### config.mk
export PLATFORM = asap7
export DESIGN_NAME = sprite_compositor
export DESIGN_NICKNAME = d
export VERILOG_FILES = /design/src/rtl/game_pkg.sv /design/src/rtl/sprite_hit.sv /design/src/rtl/sprite_compositor.sv
export SDC_FILE = /design/constraint.sdc
export NUM_CORES = 1
export LEC_CHECK = 0
export BUFFER_PORTS_ARGS = -buffer_cell BUFx3_ASAP7_75t_R
export CAP_MARGIN = 10
export CORE_ASPECT_RATIO = 1.75
export CORE_MARGIN = 1
export CORE_UTILIZATION = 52
export CORNER = BC
export DETAILED_ROUTE_END_ITERATION = 10
export PLACE_DENSITY_LB_ADDON = 0.25
export SYNTH_ARGS = -nofsm -noshare
export SYNTH_HDL_FRONTEND = slang
export SYNTH_SLANG_ARGS = --single-unit
export TNS_END_PERCENT = 10
### constraint.sdc
# times in ps, capacitances in fF
create_clock -name clk -period 575 [get_ports clk]
set_input_delay 57.5 -clock clk [delete_from_list [all_inputs] [get_ports clk]]
set_output_delay 57.5 -clock clk [all_outputs]
set_load 0.5 [all_outputs]
### src/rtl/game_pkg.sv
// Shared constants for the sprite display path: directions, sprite IDs,
// colours, death-animation states and the position bundle.
package game_pkg;

    localparam logic [3:0] DIR_RIGHT = 4'b0001;
    localparam logic [3:0] DIR_UP    = 4'b0010;
    localparam logic [3:0] DIR_DOWN  = 4'b0100;
    localparam logic [3:0] DIR_LEFT  = 4'b1000;

    localparam logic [2:0] ID_NONE   = 3'd0;
    localparam logic [2:0] ID_PACMAN = 3'd1;
    localparam logic [2:0] ID_BLINKY = 3'd2;
    localparam logic [2:0] ID_PINKY  = 3'd3;
    localparam logic [2:0] ID_INKY   = 3'd4;
    localparam logic [2:0] ID_CLYDE  = 3'd5;

    localparam logic [11:0] COL_BG     = 12'h000;
    localparam logic [11:0] COL_PACMAN = 12'hFF0;
    localparam logic [11:0] COL_BLINKY = 12'hF00;
    localparam logic [11:0] COL_PINKY  = 12'hF8C;
    localparam logic [11:0] COL_INKY   = 12'h0FF;
    localparam logic [11:0] COL_CLYDE  = 12'hF80;

    typedef enum logic [1:0] {
        ANIM_ALIVE = 2'd0,
        ANIM_DYING = 2'd1,
        ANIM_DEAD  = 2'd2
    } anim_t;

    typedef struct packed {
        logic [10:0] x;
        logic [9:0]  y;
    } pos_t;

endpackage

### src/rtl/sprite_hit.sv
// Box hit test of one scan pixel against one sprite's top-left corner.
// Borrow on the subtraction means the pixel lies left/above: no wrap-around.
module sprite_hit
    import game_pkg::*;
#(
    parameter int SPRITE_W = 16,
    parameter int SPRITE_H = 16,
    parameter int DXW      = $clog2(SPRITE_W),
    parameter int DYW      = $clog2(SPRITE_H)
) (
    input  logic [10:0]    pos_x,
    input  logic [9:0]     pos_y,
    input  logic [10:0]    hcount,
    input  logic [9:0]     vcount,
    output logic           hit,
    output logic [DXW-1:0] dx,
    output logic [DYW-1:0] dy
);

    logic [11:0] dx_full;
    logic [10:0] dy_full;

    assign dx_full = {1'b0, hcount} - {1'b0, pos_x};
    assign dy_full = {1'b0, vcount} - {1'b0, pos_y};

    assign hit = !dx_full[11] && (dx_full[10:0] < 11'(SPRITE_W))
              && !dy_full[10] && (dy_full[9:0] < 10'(SPRITE_H));

    assign dx = dx_full[DXW-1:0];
    assign dy = dy_full[DYW-1:0];

endmodule

### src/rtl/sprite_compositor.sv
// Per-frame sprite latch, 2-stage hit/priority pipeline and pacman death FSM.
// Optional feature macro: SPRITE_SHAPE_EN (round pacman with a mouth wedge).
module sprite_compositor
    import game_pkg::*;
#(
    parameter int SPRITE_W     = 16,
    parameter int SPRITE_H     = 16,
    parameter int FLASH_FRAMES = 8,
    parameter int DYING_FRAMES = 64
) (
    input  logic        clk,
    input  logic        rst,
    input  logic        pix_valid,
    input  logic [10:0] hcount,
    input  logic [9:0]  vcount,
    input  logic        frame_start,
    input  logic [10:0] pacman_pos_x,
    input  logic [9:0]  pacman_pos_y,
    input  logic [10:0] blinky_pos_x,
    input  logic [9:0]  blinky_pos_y,
    input  logic [10:0] pinky_pos_x,
    input  logic [9:0]  pinky_pos_y,
    input  logic [10:0] inky_pos_x,
    input  logic [9:0]  inky_pos_y,
    input  logic [10:0] clyde_pos_x,
    input  logic [9:0]  clyde_pos_y,
    input  logic        pacman_is_dead,
    input  logic [3:0]  pacman_dir,
    output logic [11:0] rgb,
    output logic        rgb_valid,
    output logic [2:0]  sprite_id,
    output logic [1:0]  anim_state
);

    localparam int DXW = $clog2(SPRITE_W);
    localparam int DYW = $clog2(SPRITE_H);
    localparam int CW  = $clog2(DYING_FRAMES);

    pos_t [4:0]     in_pos;
    pos_t [4:0]     sh_pos;
    logic [3:0]     sh_dir;
    logic           sh_dead;
    anim_t          state;
    logic [CW-1:0]  frame_cnt;
    logic [4:0]     hit;
    logic [DXW-1:0] dx [5];
    logic [DYW-1:0] dy [5];
    logic           pac_vis;
    logic           pac_shape;
    logic           unused_ok;
    logic [4:0]     s1_hit;
    logic           s1_valid;
    logic [11:0]    rgb_n;
    logic [2:0]     id_n;

    assign in_pos[0] = '{x: pacman_pos_x, y: pacman_pos_y};
    assign in_pos[1] = '{x: blinky_pos_x, y: blinky_pos_y};
    assign in_pos[2] = '{x: pinky_pos_x,  y: pinky_pos_y};
    assign in_pos[3] = '{x: inky_pos_x,   y: inky_pos_y};
    assign in_pos[4] = '{x: clyde_pos_x,  y: clyde_pos_y};

    // Freeze game-logic outputs once per frame so a frame never tears.
    always_ff @(posedge clk) begin
        if (rst) begin
            sh_pos  <= '0;
            sh_dir  <= '0;
            sh_dead <= 1'b0;
        end else if (frame_start) begin
            sh_pos  <= in_pos;
            sh_dir  <= pacman_dir;
            sh_dead <= pacman_is_dead;
        end
    end

    // Death animation: flash for DYING_FRAMES-1 frames, then stay hidden.
    always_ff @(posedge clk) begin
        if (rst) begin
            state     <= ANIM_ALIVE;
            frame_cnt <= '0;
        end else if (frame_start) begin
            unique case (state)
                ANIM_ALIVE: begin
                    if (pacman_is_dead) begin
                        state     <= ANIM_DYING;
                        frame_cnt <= '0;
                    end
                end
                ANIM_DYING: begin
                    if (!pacman_is_dead) begin
                        state     <= ANIM_ALIVE;
                        frame_cnt <= '0;
                    end else begin
                        frame_cnt <= frame_cnt + 1'b1;
                        if (frame_cnt == CW'(DYING_FRAMES - 2))
                            state <= ANIM_DEAD;
                    end
                end
                ANIM_DEAD: begin
                    if (!pacman_is_dead) begin
                        state     <= ANIM_ALIVE;
                        frame_cnt <= '0;
                    end
                end
                default: begin
                    state     <= ANIM_ALIVE;
                    frame_cnt <= '0;
                end
            endcase
        end
    end

    assign anim_state = state;

    assign pac_vis = (state == ANIM_ALIVE)
                  || ((state == ANIM_DYING)
                      && ((int'(frame_cnt) / FLASH_FRAMES) % 2 == 0));

    for (genvar i = 0; i < 5; i++) begin : g_hit
        sprite_hit #(
            .SPRITE_W (SPRITE_W),
            .SPRITE_H (SPRITE_H)
        ) u_hit (
            .pos_x  (sh_pos[i].x),
            .pos_y  (sh_pos[i].y),
            .hcount (hcount),
            .vcount (vcount),
            .hit    (hit[i]),
            .dx     (dx[i]),
            .dy     (dy[i])
        );
    end

`ifdef SPRITE_SHAPE_EN
    localparam logic signed [DXW:0] CX0 = (DXW + 1)'(SPRITE_W / 2);
    localparam logic signed [DYW:0] CY0 = (DYW + 1)'(SPRITE_H / 2);
    localparam logic [15:0] R2 = 16'((SPRITE_W / 2) * (SPRITE_W / 2));

    logic signed [DXW:0] cx;
    logic signed [DYW:0] cy;
    logic [DXW:0]        ax;
    logic [DYW:0]        ay;
    logic [15:0]         r2;
    logic                mouth;

    assign cx = $signed({1'b0, dx[0]}) - CX0;
    assign cy = $signed({1'b0, dy[0]}) - CY0;
    assign ax = cx[DXW] ? -cx : cx;
    assign ay = cy[DYW] ? -cy : cy;
    assign r2 = 16'(ax) * 16'(ax) + 16'(ay) * 16'(ay);

    // Mouth wedge opens on the side pacman is facing.
    always_comb begin
        mouth = 1'b0;
        case (sh_dir)
            DIR_RIGHT: mouth = !cx[DXW] && (cx != '0) && (16'(ay) < 16'(ax));
            DIR_LEFT:  mouth = cx[DXW] && (16'(ay) < 16'(ax));
            DIR_UP:    mouth = cy[DYW] && (16'(ax) < 16'(ay));
            DIR_DOWN:  mouth = !cy[DYW] && (cy != '0) && (16'(ax) < 16'(ay));
            default:   mouth = 1'b0;
        endcase
    end

    assign pac_shape = (r2 < R2) && !mouth;
    assign unused_ok = ^{dx[1], dx[2], dx[3], dx[4],
                         dy[1], dy[2], dy[3], dy[4], sh_dead};
`else
    assign pac_shape = 1'b1;
    assign unused_ok = ^{dx[0], dx[1], dx[2], dx[3], dx[4],
                         dy[0], dy[1], dy[2], dy[3], dy[4],
                         sh_dir, sh_dead};
`endif

    // S1: hit vector, hidden or off-shape pacman already masked out.
    always_ff @(posedge clk) begin
        if (rst) begin
            s1_hit   <= '0;
            s1_valid <= 1'b0;
        end else begin
            s1_hit   <= {hit[4:1], hit[0] & pac_vis & pac_shape}
                      & {5{pix_valid}};
            s1_valid <= pix_valid;
        end
    end

    // Fixed priority: pacman over the ghosts in ID order.
    always_comb begin
        rgb_n = COL_BG;
        id_n  = ID_NONE;
        case (1'b1)
            s1_hit[0]: begin rgb_n = COL_PACMAN; id_n = ID_PACMAN; end
            s1_hit[1]: begin rgb_n = COL_BLINKY; id_n = ID_BLINKY; end
            s1_hit[2]: begin rgb_n = COL_PINKY;  id_n = ID_PINKY;  end
            s1_hit[3]: begin rgb_n = COL_INKY;   id_n = ID_INKY;   end
            s1_hit[4]: begin rgb_n = COL_CLYDE;  id_n = ID_CLYDE;  end
            default:   begin rgb_n = COL_BG;     id_n = ID_NONE;   end
        endcase
    end

    // S2: registered pixel output.
    always_ff @(posedge clk) begin
        if (rst) begin
            rgb       <= '0;
            sprite_id <= '0;
            rgb_valid <= 1'b0;
        end else begin
            rgb       <= rgb_n;
            sprite_id <= id_n;
            rgb_valid <= s1_valid;
        end
    end

endmodule
After elaboration in Yosys (flattened, before gate mapping). Index checks and enable logic that the tools add are counted.

Reductions and logical operators: 34. Mux-type cells: 19. Equal/unequal tests: 6. Bitwise logic cells: 2. Magnitude comparators: 10. Add/subtract/negate cells: 11.

Operators with widths (count): $mux W12 (5); $sub A11 B11 Y12 (5); $lt A11 B5 Y1 const B (5); $sub A10 B10 Y11 (5); $lt A10 B5 Y1 const B (5); $logic_not A32 Y1 (1); $mux W6 (3); $pmux W6 S3 (1); $logic_and A1 B1 Y1 (16); $mux W2 (6); $logic_not A1 Y1 (10); $add A6 B1 Y6 const B (1); $eq A6 B6 Y1 const B (1); $mux W3 (2); $pmux W2 S3 (1); $and A5 B5 Y5 (1); $ne A2 B2 Y1 const B (2); $reduce_and A4 Y1 (1); $reduce_or A4 Y1 (1); $ne A3 B3 Y1 const B (1); $reduce_and A3 Y1 (1); $reduce_or A3 Y1 (1); $eq A2 B1 Y1 const B (1); $eq A2 B2 Y1 const B (1); other kinds (5) (5).

Bits in registers: 135. Output and inout bits: 18.

Logic depth before layout (Yosys ltp). Gate-level depths: netlist of the first run.

Depth in word-level cells: 7. Mapped depth: 13.

Modules after synthesis. A second synthesis of the first run with hierarchy kept.

Cell total of the unflattened synthesis: 1331. Area total of the unflattened synthesis: 159.768 µm².

By module, submodules not included: sprite_compositor (cells each 564, area an instance 73.775 µm², times used 1, seq. area each 37.325 µm²); sprite_hit at g_hit[0].u_hit ... (cells each 152, area an instance 17.059 µm², times used 4, seq. area each 0.000 µm²); sprite_hit at g_hit[1].u_hit (cells each 159, area an instance 17.758 µm², times used 1, seq. area each 0.000 µm²).

Worst setup path after synthesis of the first run. OpenSTA, ideal clock, no wires.

Path type: input -> register. Start: input vcount[2]. End: register s1_hit[1]. Arrival: 312.5 ps. Cell stages on the path: 13. Required time: 559.6 ps. Buffers on the path: 1. Path slack: 247.1 ps. Cells stage by stage: BUFx3 -> AO22x1 -> OA222x2 -> AO21x1 -> FAx1 -> INVx1 -> MAJx2 -> MAJx2 -> MAJx2 -> MAJx2 -> XNOR2x2 -> AND5x1 -> AND4x1.

Cells in the longest elaborated chain, start to end: 5. Elaborated cells between the ends (all ways): 6.

Ends and longest elaborated chain: start, declared (line sprite_compositor.sv:15) `input logic [9:0] vcount,`; $sub A10 B10 Y11 * (line sprite_hit.sv:24) `assign dy_full = {1'b0, vcount} - {1'b0, pos_y};`; parallel branches: the longest is 2 deep, another holds $lt A10 B5 Y1; $logic_and A1 B1 Y1 * (line sprite_hit.sv:27) `&& !dy_full[10] && (dy_full[9:0] < 10'(SPRITE_H));`; $and A5 B5 Y5 * (line sprite_compositor.sv:180) `& {5{pix_valid}};`; end signal, assigned (line sprite_compositor.sv:179) `s1_hit <= {hit[4:1], hit[0] & pac_vis & pac_shape}`; end, declared (line sprite_compositor.sv:51) `logic [4:0] s1_hit;`.

Mark *: on every way between the ends. A chain may end at the register's enable or synchronous reset.

Worst setup path in the final report of the first run.
Start: register sh_pos[22] (netlist bit). End: register s1_hit[1].

Cells in the longest elaborated chain, start to end: 5. Elaborated cells between the ends (all ways): 6.

Ends and longest elaborated chain: start, declared (line sprite_compositor.sv:40) `pos_t [4:0] sh_pos;`; start signal, assigned (line sprite_compositor.sv:69) `sh_pos <= in_pos;`; $sub A10 B10 Y11 * (line sprite_hit.sv:24); parallel branches: the longest is 2 deep, another holds $lt A10 B5 Y1; $logic_and A1 B1 Y1 * (line sprite_hit.sv:27); $and A5 B5 Y5 * (line sprite_compositor.sv:180).

Marked as above.

==> results of run 1 <==
[critical path: cells and delay by family (launching register included)]
family | cells | cell delay [ps]
DFF | 1 | 42
xor gates and xnor gates | 1 | 20
AOI/OAI and AO/OA | 3 | 65
adders and majority gates | 5 | 107
and+or+nand+nor | 2 | 47
buffers and inverters | 1 | 12
[flip-flops by register name, indices dropped and copies added (netlist names)]
| register | cells |
|---|---|
| frame_cnt | 6 |
| anim_state | 2 |
| s1_valid | 1 |
| sh_pos | 105 |
| s1_hit | 5 |
| rgb_valid | 1 |
| rgb | 5 |
| sprite_id | 3 |
[cell type report]
type                            count  area (um^2)
Clock inverter                      3       0.2479
Tap cell                          146        4.257
Multi-Input combinational cell    626        74.85
Sequential cell                   128        37.32
Fill cell                        1226        86.39
Timing Repair Buffer              152        13.34
Inverter                           47        2.100
Clock buffer                       29        6.065
[through the flow]
step / power [mW] / cell area [um^2]
2_1_floorplan: 0.6043 / 119.4
3_3_place_gp: 0.6464 / 131.8
3_5_place_dp: 0.6491 / 131.8
4_1_cts: 1.087 / 138.1
5_1_grt: 1.111 / 138.2
6_report: 1.085 / 138.2
[routing by layer]
metal	track usage	vias up	wire length, um
M7	0	-	0
M6	0	0	0
M5	0.04419	0	126
M4	0.03316	88	173
M3	0.2204	353	1270
M2	0.1893	4479	814
M1	-	3293	-
[logic make-up (layout without fill, tap and decap cells)]
group | after synthesis | in the layout | synth area share
compound gates | 250 | 250 | 0.2612
xor+xnor | 98 | 98 | 0.1322
fa+ha+maj | 39 | 39 | 0.04410
buf+inv | 114 | 231 | 0.06010
flops | 128 | 128 | 0.3127
simple gates | 239 | 239 | 0.1897
[worst max path at each step]
| stage | cells past startpoint | slack [ps] | startpoint | endpoint |
|---|---|---|---|---|
| floorplan | 13 | 247 | vcount[2] | s1_hit[1]$_SDFF_PP0_ |
| global placement | 13 | 237 | vcount[1] | s1_hit[1]$_SDFF_PP0_ |
| detailed placement | 13 | 235 | vcount[2] | s1_hit[1]$_SDFF_PP0_ |
| CTS | 12 | 273 | sh_pos[22]$_SDFFE_PP0P_ | s1_hit[1]$_SDFF_PP0_ |
| global route | 12 | 267 | sh_pos[22]$_SDFFE_PP0P_ | s1_hit[1]$_SDFF_PP0_ |
| finish | 12 | 273 | sh_pos[22]$_SDFFE_PP0P_ | s1_hit[1]$_SDFF_PP0_ |
[power by group through the flow]
stage	Sequential (mW)	Clock (mW)	Combinational [mW]
5_1_grt	0.384	0.459	0.268
2_1_floorplan	0.387	0	0.217
3_3_place_gp	0.391	0	0.255
4_1_cts	0.383	0.447	0.258
3_5_place_dp	0.392	0	0.257
6_report	0.382	0.443	0.259
[cell usage after synthesis (all sizes together)]
library cell and instances:
NAND2 132, DFFHQN 128, OA211 121, BUF 67, XNOR2 53, INV 47, XOR2 45, MAJ 37
AND2 27, AO21 26, OR2 20, OA21 19, AO22 15, OA22 15, AND3 14, AND5 12
OR3 11, AND4 8, OAI21 8, AOI21 7, NOR2 7, AO211 5, AO221 5, AO222 5
AO31 5, OA222 5, AO32 4, AOI22 4, OR4 4, OAI22 3, FA 2, NAND3 2
NOR3 2, AOI211 1, OA221 1, OA31 1
[timing repair]
item                                    CTS  global route
endpoints found under the setup margin    0             0
endpoints found under the hold margin     0             2
gates resized for setup                   0             0
hold buffers                              0             1
==> results.md, run 1 <==
- End point of the worst hold path: sh_pos[54]$_SDFFE_PP0P_
- Final period demand of the worst path: slightly above 300 ps
- Path type of the worst setup path: reg -> reg
- Startpoint of the tightest hold check path: pinky_pos_x[2]
- Count of buffers inserted at the top-level ports: about 150
- Slew Viols, Final: 0
- Final design utilization: 0.6153
- Portion of total power attributed to combinational logic: 0.239
- Maximum root-to-sink buffer count: 2
- CTS buffer count: 17
- Largest vdd supply drop: 0.002029 V
- Final setup violating endpoints: 0
- Largest stage delay on the critical path: about 42 ps
- Final setup TNS: 0 ps
- Final routed wirelength across all metal layers: 2.385 mm
- Std cell rows: 73
- Net switching component of the power: between 0.2 and 0.3 mW
- Endpoint kind of the worst setup timing path: register
- Pre-CTS worst setup slack: about 240 ps
- Worst r2r path cells: 12
- Fraction of final layout cells with drive strength greater than 1: 0.5563
- Endpoint arrival time on the critical path: 357 ps
- Number of vias after detailed routing: slightly above 8,000
- Share of synthesized area occupied by flip-flops and latches: 0.3127
- Power Dens Cells: a little under 8000 nW/um^2
- Die Span Y: between 20 and 25 um
- Slowest stage cell, crit path: DFFHQNx1_ASAP7_75t_R
- Cell type contributing the most total cell area after synthesis: DFFHQNx1_ASAP7_75t_R
- Dpl cells: between 1,000 and 1,500
- Insertion delay of the later-clocked pin in the worst-skew pair: 64 ps
- Avg Synthesized Cell Area: about 0.14 um^2
- Final worst slack: between 200 and 300 ps
- Clock power share: 0.409
- Area of the core: between 200 and 250 um^2
- Count of cells along the worst hold path: 2
- Final #Nets: 1,109
- Worst Tran Pin Value: between 200 and 300 ps
- Internal portion of total power: between 0.8 and 0.9 mW
- R2R Setup Slk: around 270 ps
- Area share of the largest cell type after synthesis: 0.3127
- Switching share of power: 0.2492
- Pin count of the biggest net entering global routing: ~110
- Routed WL per cell: around 2.1 um
- Maximum clock skew at final layout: 3.324 ps
- Highest Clock Rate: roughly 3.3 GHz
- Period Utilization, post-route: 0.5249
- First-pass iteration count of the detailed router: 4
- Ports placed on the boundary: around 150
- CTS H-tree lvls: 4
- HPWL after DPL: between 1.5 and 2 mm
- Clock tree from TritonCTS: built
- Wire length of the first global-routing pass: 3.738 mm
- Clock sink count: 128
- Setup fix buffers added after clock tree synthesis: 0
- Cell area after synthesis: roughly 120 um^2
- Total of warnings raised by yosys: 1
- Residual antenna-violating net count after detailed routing: 0
- Worst hold slack: 12.01 ps
- Top library cells by usage in the layout, fill and taps aside: BUFx3_ASAP7_75t_R (150), NAND2x1_ASAP7_75t_R (132), DFFHQNx1_ASAP7_75t_R (128)
- Iteration-0 DRC Markers: roughly 230
- Total global routing overflow: 0
- Overall global routing resource usage: 0.1004
- Overall die width: 13.45 um
- Post-layout instance count excluding filler cells: 1,131
- R2R Path End: s1_hit[1]$_SDFF_PP0_
- Via density per instance: around 7.3
- Final hold violations: 0
- Max-slew headroom at the worst pin: 0.1524
- Clock transition at path regs: ~11 ps
- Top fanout value on the critical path: 3
- Number of distinct library cell variants in the gate-level netlist after synthesis: 43
- Flop pwr share: 0.353
- Number of max-cap violations: 0
- DRC errors left: 0
- Outcome: finished, final reports clean
- Series of cell instances along the critical path: OA22x2 -> OA222x2 -> AO21x1 -> FAx1 -> INVx1 -> MAJx2 -> MAJx2 -> MAJx2 -> MAJx2 -> XNOR2x2 -> AND5x1 -> AND4x1
- Number of flip-flops and latches in the synthesized netlist: roughly 130
- Routability congestion estimate: 0.5581
- DIE AREA: 296.5 um^2
- RSZ-0062 raised after global routing: no
- Synth Instances: around 870
- Master cell of the clock root buffer: BUFx4_ASAP7_75t_R
- Type of element launching the critical path: register
- Class of the tightest hold or removal check: in -> reg
- Most frequent cell on the critical path: MAJx2_ASAP7_75t_R
- Worst flop-to-flop path startpoint: sh_pos[22]$_SDFFE_PP0P_
- Critical path required time: 630 ps
- Post-Synthesis Net Count: ~1,000
- Standby leakage power: 92.91 nW
- Vias in the first global route: about 8,000
- Cell types occupying the most area after synthesis: DFFHQNx1_ASAP7_75t_R (31%), OA211x2_ASAP7_75t_R (12%), NAND2x1_ASAP7_75t_R (9.7%)
- Most common cell after layout, fill and taps aside: BUFx3_ASAP7_75t_R
- N_diodes: 0
- Post-synthesis to final-layout area growth: 15.78%
- Initial standard-cell utilization of the core: 0.5315
No activity file was read; power rests on OpenSTA's default activity.
==> inputs of run 2 (changes only) <==
ABC_AREA = 1   (was unset)
clock period = 270 ps   (was 575 ps; I/O delays follow)
==> run 2 against run 1 <==
Compared with the run above:
- final area grew 26%
- die area grew 13%
- non-clock buffer count grew 220
- sequential power grew 110%
- largest cell class unchanged
- clock skew grew 1.1 ps
==> results.md, run 2 <==
- Worst r2r path cells: 13 (+1)
- Filler Cells Inserted: 1,330 (+8.5%)
- Dpl cells: 1,370 (+25%)
- Footprint of the multi-input gates: 87.98 um^2 (+18%)
- Category of cells accounting for the largest share of critical-path delay: simple AND/OR/NAND/NOR gates
- RSZ-0062 raised after global routing: no
- Highest Clock Rate: 4.021 GHz (+21%)
- Routed WL per cell: 1.947 um (-7.7%)
- CTS H-tree lvls: 4 (unchanged)
- Class of the tightest hold or removal check: in -> reg
- Total global routing overflow: 0 (unchanged)
- Global routing M4 resource utilization: 0.02965 (-0.003505)
- N_diodes: 0 (unchanged)
- Post-route standard cell area excluding fillers: 174.6 um^2 (+26%)
- Top fanout value on the critical path: 3 (unchanged)
- Pre-CTS worst setup slack: 13.04 ps (-222.2 ps)
- Clock transition at path regs: 11 ps (about the same)
- Overall global routing resource usage: 0.1170 (+0.01660)
- Std cell rows: 79 (+8.2%)
- Residual antenna-violating net count after detailed routing: 0 (unchanged)
- Fraction of registers with async set/reset: 0 (unchanged)
- Cell types occupying the most area after synthesis: DFFHQNx1_ASAP7_75t_R (27%), NAND2x1_ASAP7_75t_R (9.7%), OA211x2_ASAP7_75t_R (6.5%)
- Wire length of the first global-routing pass: 4.967 mm (+33%)
- Standby leakage power: 115.6 nW (+24%)
- Clock sink count: 128 (unchanged)
- Slowest stage cell, crit path: FAx1_ASAP7_75t_R
- Final setup violating endpoints: 0 (unchanged)
- Total of warnings raised by yosys: 1 (unchanged)
- Setup fix buffers added after clock tree synthesis: 0 (unchanged)
- Via density per instance: 6.491 (-11%)
- Worst flop-to-flop path startpoint: sh_pos[65]$_SDFFE_PP0P_
- Power Dens Cells: 16,810 nW/um^2 (+110%)
- Clock tree from TritonCTS: built
- Final period demand of the worst path: 248.7 ps (-53.10 ps)
- Area of the core: 260.3 um^2 (+16%)
- Count of buffers inserted at the top-level ports: 148 (unchanged)
- Insertion delay of the later-clocked pin in the worst-skew pair: 60 ps (-4 ps)
- Top library cells by usage in the layout, fill and taps aside: BUFx2_ASAP7_75t_R (215), BUFx3_ASAP7_75t_R (155), NAND2x1_ASAP7_75t_R (152)
- Cell type contributing the most total cell area after synthesis: DFFHQNx1_ASAP7_75t_R
- Critical path required time: 323 ps (-308 ps)
- Master cell of the clock root buffer: BUFx8_ASAP7_75t_R
- Overall die width: 14.25 um (+6.0%)
- Synth Instances: 1,118 (+29%)
- Number of distinct library cell variants in the gate-level netlist after synthesis: 41 (-4.7%)
- End point of the worst hold path: sh_pos[88]$_SDFFE_PP0P_
- Max-slew headroom at the worst pin: 0.3614 (+0.2090)
- CTS buffer count: 17 (unchanged)
- Number of flip-flops and latches in the synthesized netlist: 128 (unchanged)
- Ports placed on the boundary: 153 (unchanged)
- Register with the highest flop count: sh_pos
- Period Utilization, post-route: 0.9212 (+0.3963)
- Largest vdd supply drop: 0.007776 V (+280%)
- Post-synthesis to final-layout area growth: 27.77%
- Final worst slack: 21.28 ps (-251.9 ps)
- Count of cells along the worst hold path: 4 (+2)
- Post-layout instance count excluding filler cells: 1,617 (+43%)
- Maximum clock skew at final layout: 4.463 ps (+1.139 ps)
- Global routing M3 resource utilization: 0.2764 (+0.05599)
- DIE AREA: 334.1 um^2 (+13%)
- Type of element launching the critical path: register
- Placement-stage cell area: 149.7 um^2 (+14%)
- First-pass iteration count of the detailed router: 4 (unchanged)
- Final routed wirelength across all metal layers: 3.148 mm (+32%)
- Die Span Y: 23.44 um (+6.4%)
- Main synth FF type: DFFHQNx1_ASAP7_75t_R
- Area share of the largest cell type after synthesis: 0.2732 (-0.03955)
- Total power after layout: 2.934 mW (+170%)
- Path type of the worst setup path: reg -> reg
- Endpoint arrival time on the critical path: 301 ps (-56 ps)
- Fraction of final layout cells with drive strength greater than 1: 0.5134 (-0.04298)
- Worst hold slack: 5.043 ps (-6.963 ps)
- Final hold violations: 0 (unchanged)
- Vias in the first global route: 10,370 (+32%)
- Most common cell after layout, fill and taps aside: BUFx2_ASAP7_75t_R
- Final design utilization: 0.6706 (+0.05527)
- Leading registers by flop count: sh_pos (105), frame_cnt (6)
- Sequential cell area: 37.32 um^2 (unchanged)
- Avg Synthesized Cell Area: 0.1222 um^2 (-11%)
- Peak-usage layer in the global routing report: M3
- R2R Path End: s1_hit[3]$_SDFF_PP0_
- Outcome: finished, final reports clean
- Cell area after synthesis: 136.6 um^2 (+14%)
- Most used standard cell by instance count after synthesis: NAND2x1_ASAP7_75t_R
- Final setup TNS: 0 ps (unchanged)
- Pin count of the biggest net entering global routing: 97 (-15%)
- Number of max-cap violations: 0 (unchanged)
- Startpoint of the tightest hold check path: clyde_pos_y[4]
- Final #Nets: 1,583 (+43%)
- Endpoint kind of the worst setup timing path: register
- Worst Tran Pin Value: 204.3 ps (-66.88 ps)
- M2 capacity usage during global routing: 0.2172 (+0.02783)
- HPWL after DPL: 2.338 mm (+28%)
- Number of buffer and inverter instances along the worst setup path: 1 (unchanged)
- Number of vias after detailed routing: 10,500 (+28%)
- Routability congestion estimate: 0.5641 (+1.1%)
- DRC errors left: 0 (unchanged)
- Most frequent cells after synthesis: NAND2x1_ASAP7_75t_R (152), DFFHQNx1_ASAP7_75t_R (128), INVx1_ASAP7_75t_R (118), NOR2x1_ASAP7_75t_R (90), OA21x2_ASAP7_75t_R (85)
- Largest stage delay on the critical path: 40 ps (-2 ps)
- R2R Setup Slk: 21 ps (-252 ps)
- Initial standard-cell utilization of the core: 0.5249 (-0.006586)
- Slew Viols, Final: 0 (unchanged)
- Iteration-0 DRC Markers: 148 (-36%)
- Post-Synthesis Net Count: 1,255 (+25%)
- Maximum root-to-sink buffer count: 2 (unchanged)
- Share of synthesized area occupied by flip-flops and latches: 0.2732 (-0.03955)
- Number of flip-flops in the largest register: 105 (unchanged)
- Series of cell instances along the critical path: INVx1 -> OAI22x1 -> AOI21x1 -> NOR2x2 -> FAx1 -> NAND3x1 -> NOR3x1 -> NAND3x1 -> NOR2x1 -> NAND2x1 -> NOR3x1 -> NAND3x1 -> NOR3x1
[run 2: cell types whose count changed in the layout (fill, tap and decap cells not counted), sizes merged, moves of 39 or more]
cell / delta
BUF: +219
NOR2: +86
INV: +83
OA21: +66
OA211: -45
OAI21: +43
AND2: +42
AOI21: +39
[run 2: timing repair]
| action | CTS | global route |
|---|---|---|
| endpoints found under the hold margin | 108 | 0 |
| hold buffers | 215 | 0 |
| resized for setup | 0 | 0 |
[run 2: cell families (layout without fill, tap and decap cells)]
logic type,count (synthesis),after routing,share of synthesized area
AND/OR/NAND/NOR,387,387,0.2743
AO/OA/AOI/OAI,322,322,0.2658
buffers and inverters,192,533,0.08292
flip-flops,128,128,0.2732
XOR/XNOR,76,76,0.09028
adder cells (fa/ha/maj),13,13,0.01355
[run 2: metal layers]
layer / routed length (um) / vias up
M7: 0 / -
M6: 0 / 0
M5: 115 / 0
M4: 222 / 89
M3: 1770 / 449
M2: 1040 / 5649
M1: - / 4309
[run 2: area by class of cell]
type                       instances  area share
timing repair buffer             372      0.1691
clock inverter                     4    0.002088
inverter                         129     0.03383
tap                              158     0.02639
multi-input combinational        798      0.5040
clock buffer                      28     0.05078
sequential                       128      0.2138
[run 2: power breakdown]
group | internal (mW) | total [mW] | switching, mW
clock network | 0.961 | 1.33 | 0.374
registers | 0.761 | 0.811 | 0.0495
logic | 0.411 | 0.789 | 0.377
[run 2: worst max path at each step]
| stage | from | to | cells after the start |
|---|---|---|---|
| 6_report | sh_pos[65]$_SDFFE_PP0P_ | s1_hit[3]$_SDFF_PP0_ | 13 |
| 5_1_grt | sh_pos[66]$_SDFFE_PP0P_ | s1_hit[3]$_SDFF_PP0_ | 13 |
| 4_1_cts | sh_pos[66]$_SDFFE_PP0P_ | s1_hit[3]$_SDFF_PP0_ | 13 |
| 3_5_place_dp | vcount[3] | s1_hit[3]$_SDFF_PP0_ | 14 |
| 3_3_place_gp | vcount[3] | s1_hit[3]$_SDFF_PP0_ | 14 |
| 2_1_floorplan | vcount[2] | s1_hit[3]$_SDFF_PP0_ | 14 |
[run 2: worst register-to-register path, delay by kind of cell (launching register included)]
| family | cells | stage delay [ps] |
|---|---|---|
| AND/OR/NAND/NOR | 9 | 119 |
| adder cells (fa/ha/maj) | 1 | 41 |
| flip-flops | 1 | 34 |
| AO/OA/AOI/OAI | 2 | 33 |
| buffers and inverters | 1 | 15 |
==> inputs of run 3 (changes only) <==
ABC_AREA = unset   (was 1)
CORE_UTILIZATION = 45   (was 52)
GPL_ROUTABILITY_DRIVEN = 0   (was unset)
==> run 3 against run 2 <==
Compared with the run above:
- sequential power is essentially flat
- utilization decreased by 5.3 points
- sequential share of layout area increased by 1.7 points
- die area increased by 0.83%
- highest routed layer unchanged
- the flow now finishes with violations (negative setup slack)
- clock power is 13% lower
- register-to-register slack worse by 50 ps
- largest power group unchanged
==> results.md, run 3 (synthesis results as in run 1) <==
- Maximum clock skew at final layout: 6.055 ps (+1.592 ps)
- Initial standard-cell utilization of the core: 0.4565 (-0.06839)
- DIE AREA: 336.9 um^2 (+0.83%)
- Highest Clock Rate: 3.344 GHz (-17%)
- Routed length on M3: 1.534 mm (-13%)
- Filler Cells Inserted: 1,338 (+0.60%)
- Pin count of the biggest net entering global routing: 114 (+18%)
- Internal portion of total power: 1.963 mW (-8.0%)
- Clock tree from TritonCTS: built
- Count of buffers inserted at the top-level ports: 148 (unchanged)
- Iteration-0 DRC Markers: 145 (-2.0%)
- Portion of total power attributed to combinational logic: 0.252 (-0.017)
- M4 wirelength from detailed routing: 179 um (-19%)
- Insertion delay of the later-clocked pin in the worst-skew pair: 62 ps (+2 ps)
- Standby leakage power: 109.8 nW (-5.0%)
- Clock transition at path regs: 11 ps (about the same)
- Vias in the first global route: 9,105 (-12%)
- HPWL after DPL: 2.033 mm (-13%)
- Top library cells by usage in the layout, fill and taps aside: BUFx2_ASAP7_75t_R (214), BUFx3_ASAP7_75t_R (206), NAND2x1_ASAP7_75t_R (132)
- Final routed wirelength across all metal layers: 2.768 mm (-12%)
- Endpoint kind of the worst setup timing path: register
- Class of the tightest hold or removal check: in -> reg
- Register with the highest flop count: sh_pos
- Ports placed on the boundary: 153 (unchanged)
- Period Utilization, post-route: 1.107 (+0.1863)
- Std cell rows: 79 (unchanged)
- Die Span Y: 23.54 um (+0.43%)
- Violated checks: negative setup slack
- Number of flip-flops in the largest register: 105 (unchanged)
- Largest stage delay on the critical path: 39 ps (about the same)
- Slew Viols, Final: 0 (unchanged)
- First-pass iteration count of the detailed router: 4 (unchanged)
- Worst hold slack: 0.5855 ps (-4.457 ps)
- Master cell of the clock root buffer: BUFx8_ASAP7_75t_R
- Post-route standard cell area excluding fillers: 161.6 um^2 (-7.4%)
- RSZ-0062 raised after global routing: yes
- Max-slew headroom at the worst pin: 0.4937 (+0.1322)
- Switching share of power: 0.2548 (-0.01792)
- Post-synthesis to final-layout area growth: 35.38%
- Final #Nets: 1,385 (-13%)
- Category of cells accounting for the largest share of critical-path delay: adder cells
- Series of cell instances along the critical path: AO22x1 -> OA222x2 -> AO21x1 -> FAx1 -> INVx1 -> MAJx2 -> MAJx2 -> MAJx2 -> MAJx2 -> XNOR2x2 -> AND5x1 -> AND4x1
- Number of buffer and inverter instances along the worst setup path: 1 (unchanged)
- Maximum root-to-sink buffer count: 2 (unchanged)
- Path type of the worst setup path: reg -> reg
- Placement-stage cell area: 138.0 um^2 (-7.8%)
- Most common cell after layout, fill and taps aside: BUFx2_ASAP7_75t_R
- Outcome: complete, but fails checks
- Number of max-cap violations: 0 (unchanged)
- Most frequent cell on the critical path: MAJx2_ASAP7_75t_R
- Slowest stage cell, crit path: DFFHQNx1_ASAP7_75t_R
- Residual antenna-violating net count after detailed routing: 0 (unchanged)
- Top fanout value on the critical path: 3 (unchanged)
- Startpoint of the tightest hold check path: rst
- Startpoint of the worst setup timing path: sh_pos[22]$_SDFFE_PP0P_
- Endpoint arrival time on the critical path: 348 ps (+47 ps)
- Clock sink count: 128 (unchanged)
- Critical path required time: 319 ps (-3 ps)
- Routed WL per cell: 1.951 um (+0.20%)
- Fraction of final layout cells with drive strength greater than 1: 0.6534 (+0.1401)
- Overall die width: 14.31 um (+0.40%)
- CTS buffer count: 17 (unchanged)
- N_diodes: 0 (unchanged)
- Net switching component of the power: 0.6712 mW (-16%)
- Largest vdd supply drop: 0.005766 V (-26%)
- DRC errors left: 0 (unchanged)
- Final setup violating endpoints: 3 (+3)
- Leading registers by flop count: sh_pos (105), frame_cnt (6)
- Final period demand of the worst path: 299.0 ps (+50.30 ps)
- CTS H-tree lvls: 4 (unchanged)
- Flop pwr share: 0.308 (+0.032)
- Wire length of the first global-routing pass: 4.383 mm (-12%)
- Final worst slack: -29.02 ps (-50.30 ps)
- Area of the core: 261.5 um^2 (+0.44%)
- Final hold violations: 0 (unchanged)
- Overall global routing resource usage: 0.1021 (-0.01492)
- Worst flop-to-flop path startpoint: sh_pos[22]$_SDFFE_PP0P_
- Sum of routed wire segments on M2: 949 um (-8.8%)
- Power Dens Cells: 16,300 nW/um^2 (-3.0%)
- Via density per instance: 6.637 (+2.2%)
- Total global routing overflow: 0 (unchanged)
- Clock power share: 0.439 (-0.016)
- Type of element launching the critical path: register
- Final design utilization: 0.6180 (-0.05264)
- Worst Tran Pin Value: 162.0 ps (-42.31 ps)
- Number of vias after detailed routing: 9,418 (-10%)
run 3: cell count changes in the layout (fill, tap and decap cells not counted), sizes merged, moves of 19 or more:
cell	delta
INV	-78
OAI21	-43
NAND3	-19
NAND2	-30
OA211	+45
MAJ	+26
NOR2	-86
OA21	-66
AOI21	-39
AND2	-42
XNOR2	+38
BUF	+52
run 3: routing by layer:
| metal | part of all wire | track usage |
|---|---|---|
| M4 | 0.065 | 0.03274 |
| M2 | 0.34 | 0.1905 |
| M7 | 0 | 0 |
| M3 | 0.55 | 0.2347 |
| M5 | 0.038 | 0.03439 |
| M6 | 0 | 0 |
run 3: path summary, 6_finish.rpt:
check / end / slack (ps) / cells after the start
worst min-delay path: sprite_id[2]$_SDFF_PP0_ / 0.6 / 4
worst max register to register: s1_hit[1]$_SDFF_PP0_ / -29 / 12
worst max-delay path: s1_hit[1]$_SDFF_PP0_ / -29 / 12
worst min register to register: rgb_valid$_SDFF_PP0_ / 33 / 1
run 3: per-stage QoR:
step	cells	setup slack (ps)	TNS [ps]	total power [mW]
after floorplan	868	-27.39	-28.41	1.287
after global placement	1172	-28.03	-109.7	1.419
after detailed placement	1172	-31.73	-123.0	1.423
after CTS	1413	-33.16	-45.28	2.641
after global routing	1419	-38.03	-65.46	2.698
final	1419	-29.02	-36.44	2.634
run 3: worst min-delay path, delay by kind of cell:
| family | cells | cell delay [ps] |
|---|---|---|
| buffers and inverters | 2 | 23 |
| AND/OR/NAND/NOR | 1 | 14 |
| AO/OA/AOI/OAI | 1 | 6 |
run 3: final cells by class:
class	instances	area (um^2)	area share
Tap cell	158	4.607	0.02851
Timing Repair Buffer	428	34.79	0.2153
Sequential cell	128	37.32	0.2310
Multi-Input combinational cell	626	74.85	0.4633
Clock buffer	24	7.203	0.04458
Clock inverter	8	0.6998	0.004331
Inverter	47	2.100	0.01299
run 3: power groups by stage:
stage               clock [mW]  combinational [mW]  sequential, mW
floorplan                    0               0.462           0.825
global placement             0               0.589           0.830
detailed placement           0               0.592           0.831
CTS                       1.17               0.660           0.813
global route              1.19               0.690           0.815
finish                    1.16               0.664           0.813
run 3: repair_timing:
item                       CTS  global route
pin swaps                    5             0
setup endpoints to repair    5             5
hold endpoints to repair   111             6
setup buffers                1             0
hold buffers               208             6
resized for setup            0             0
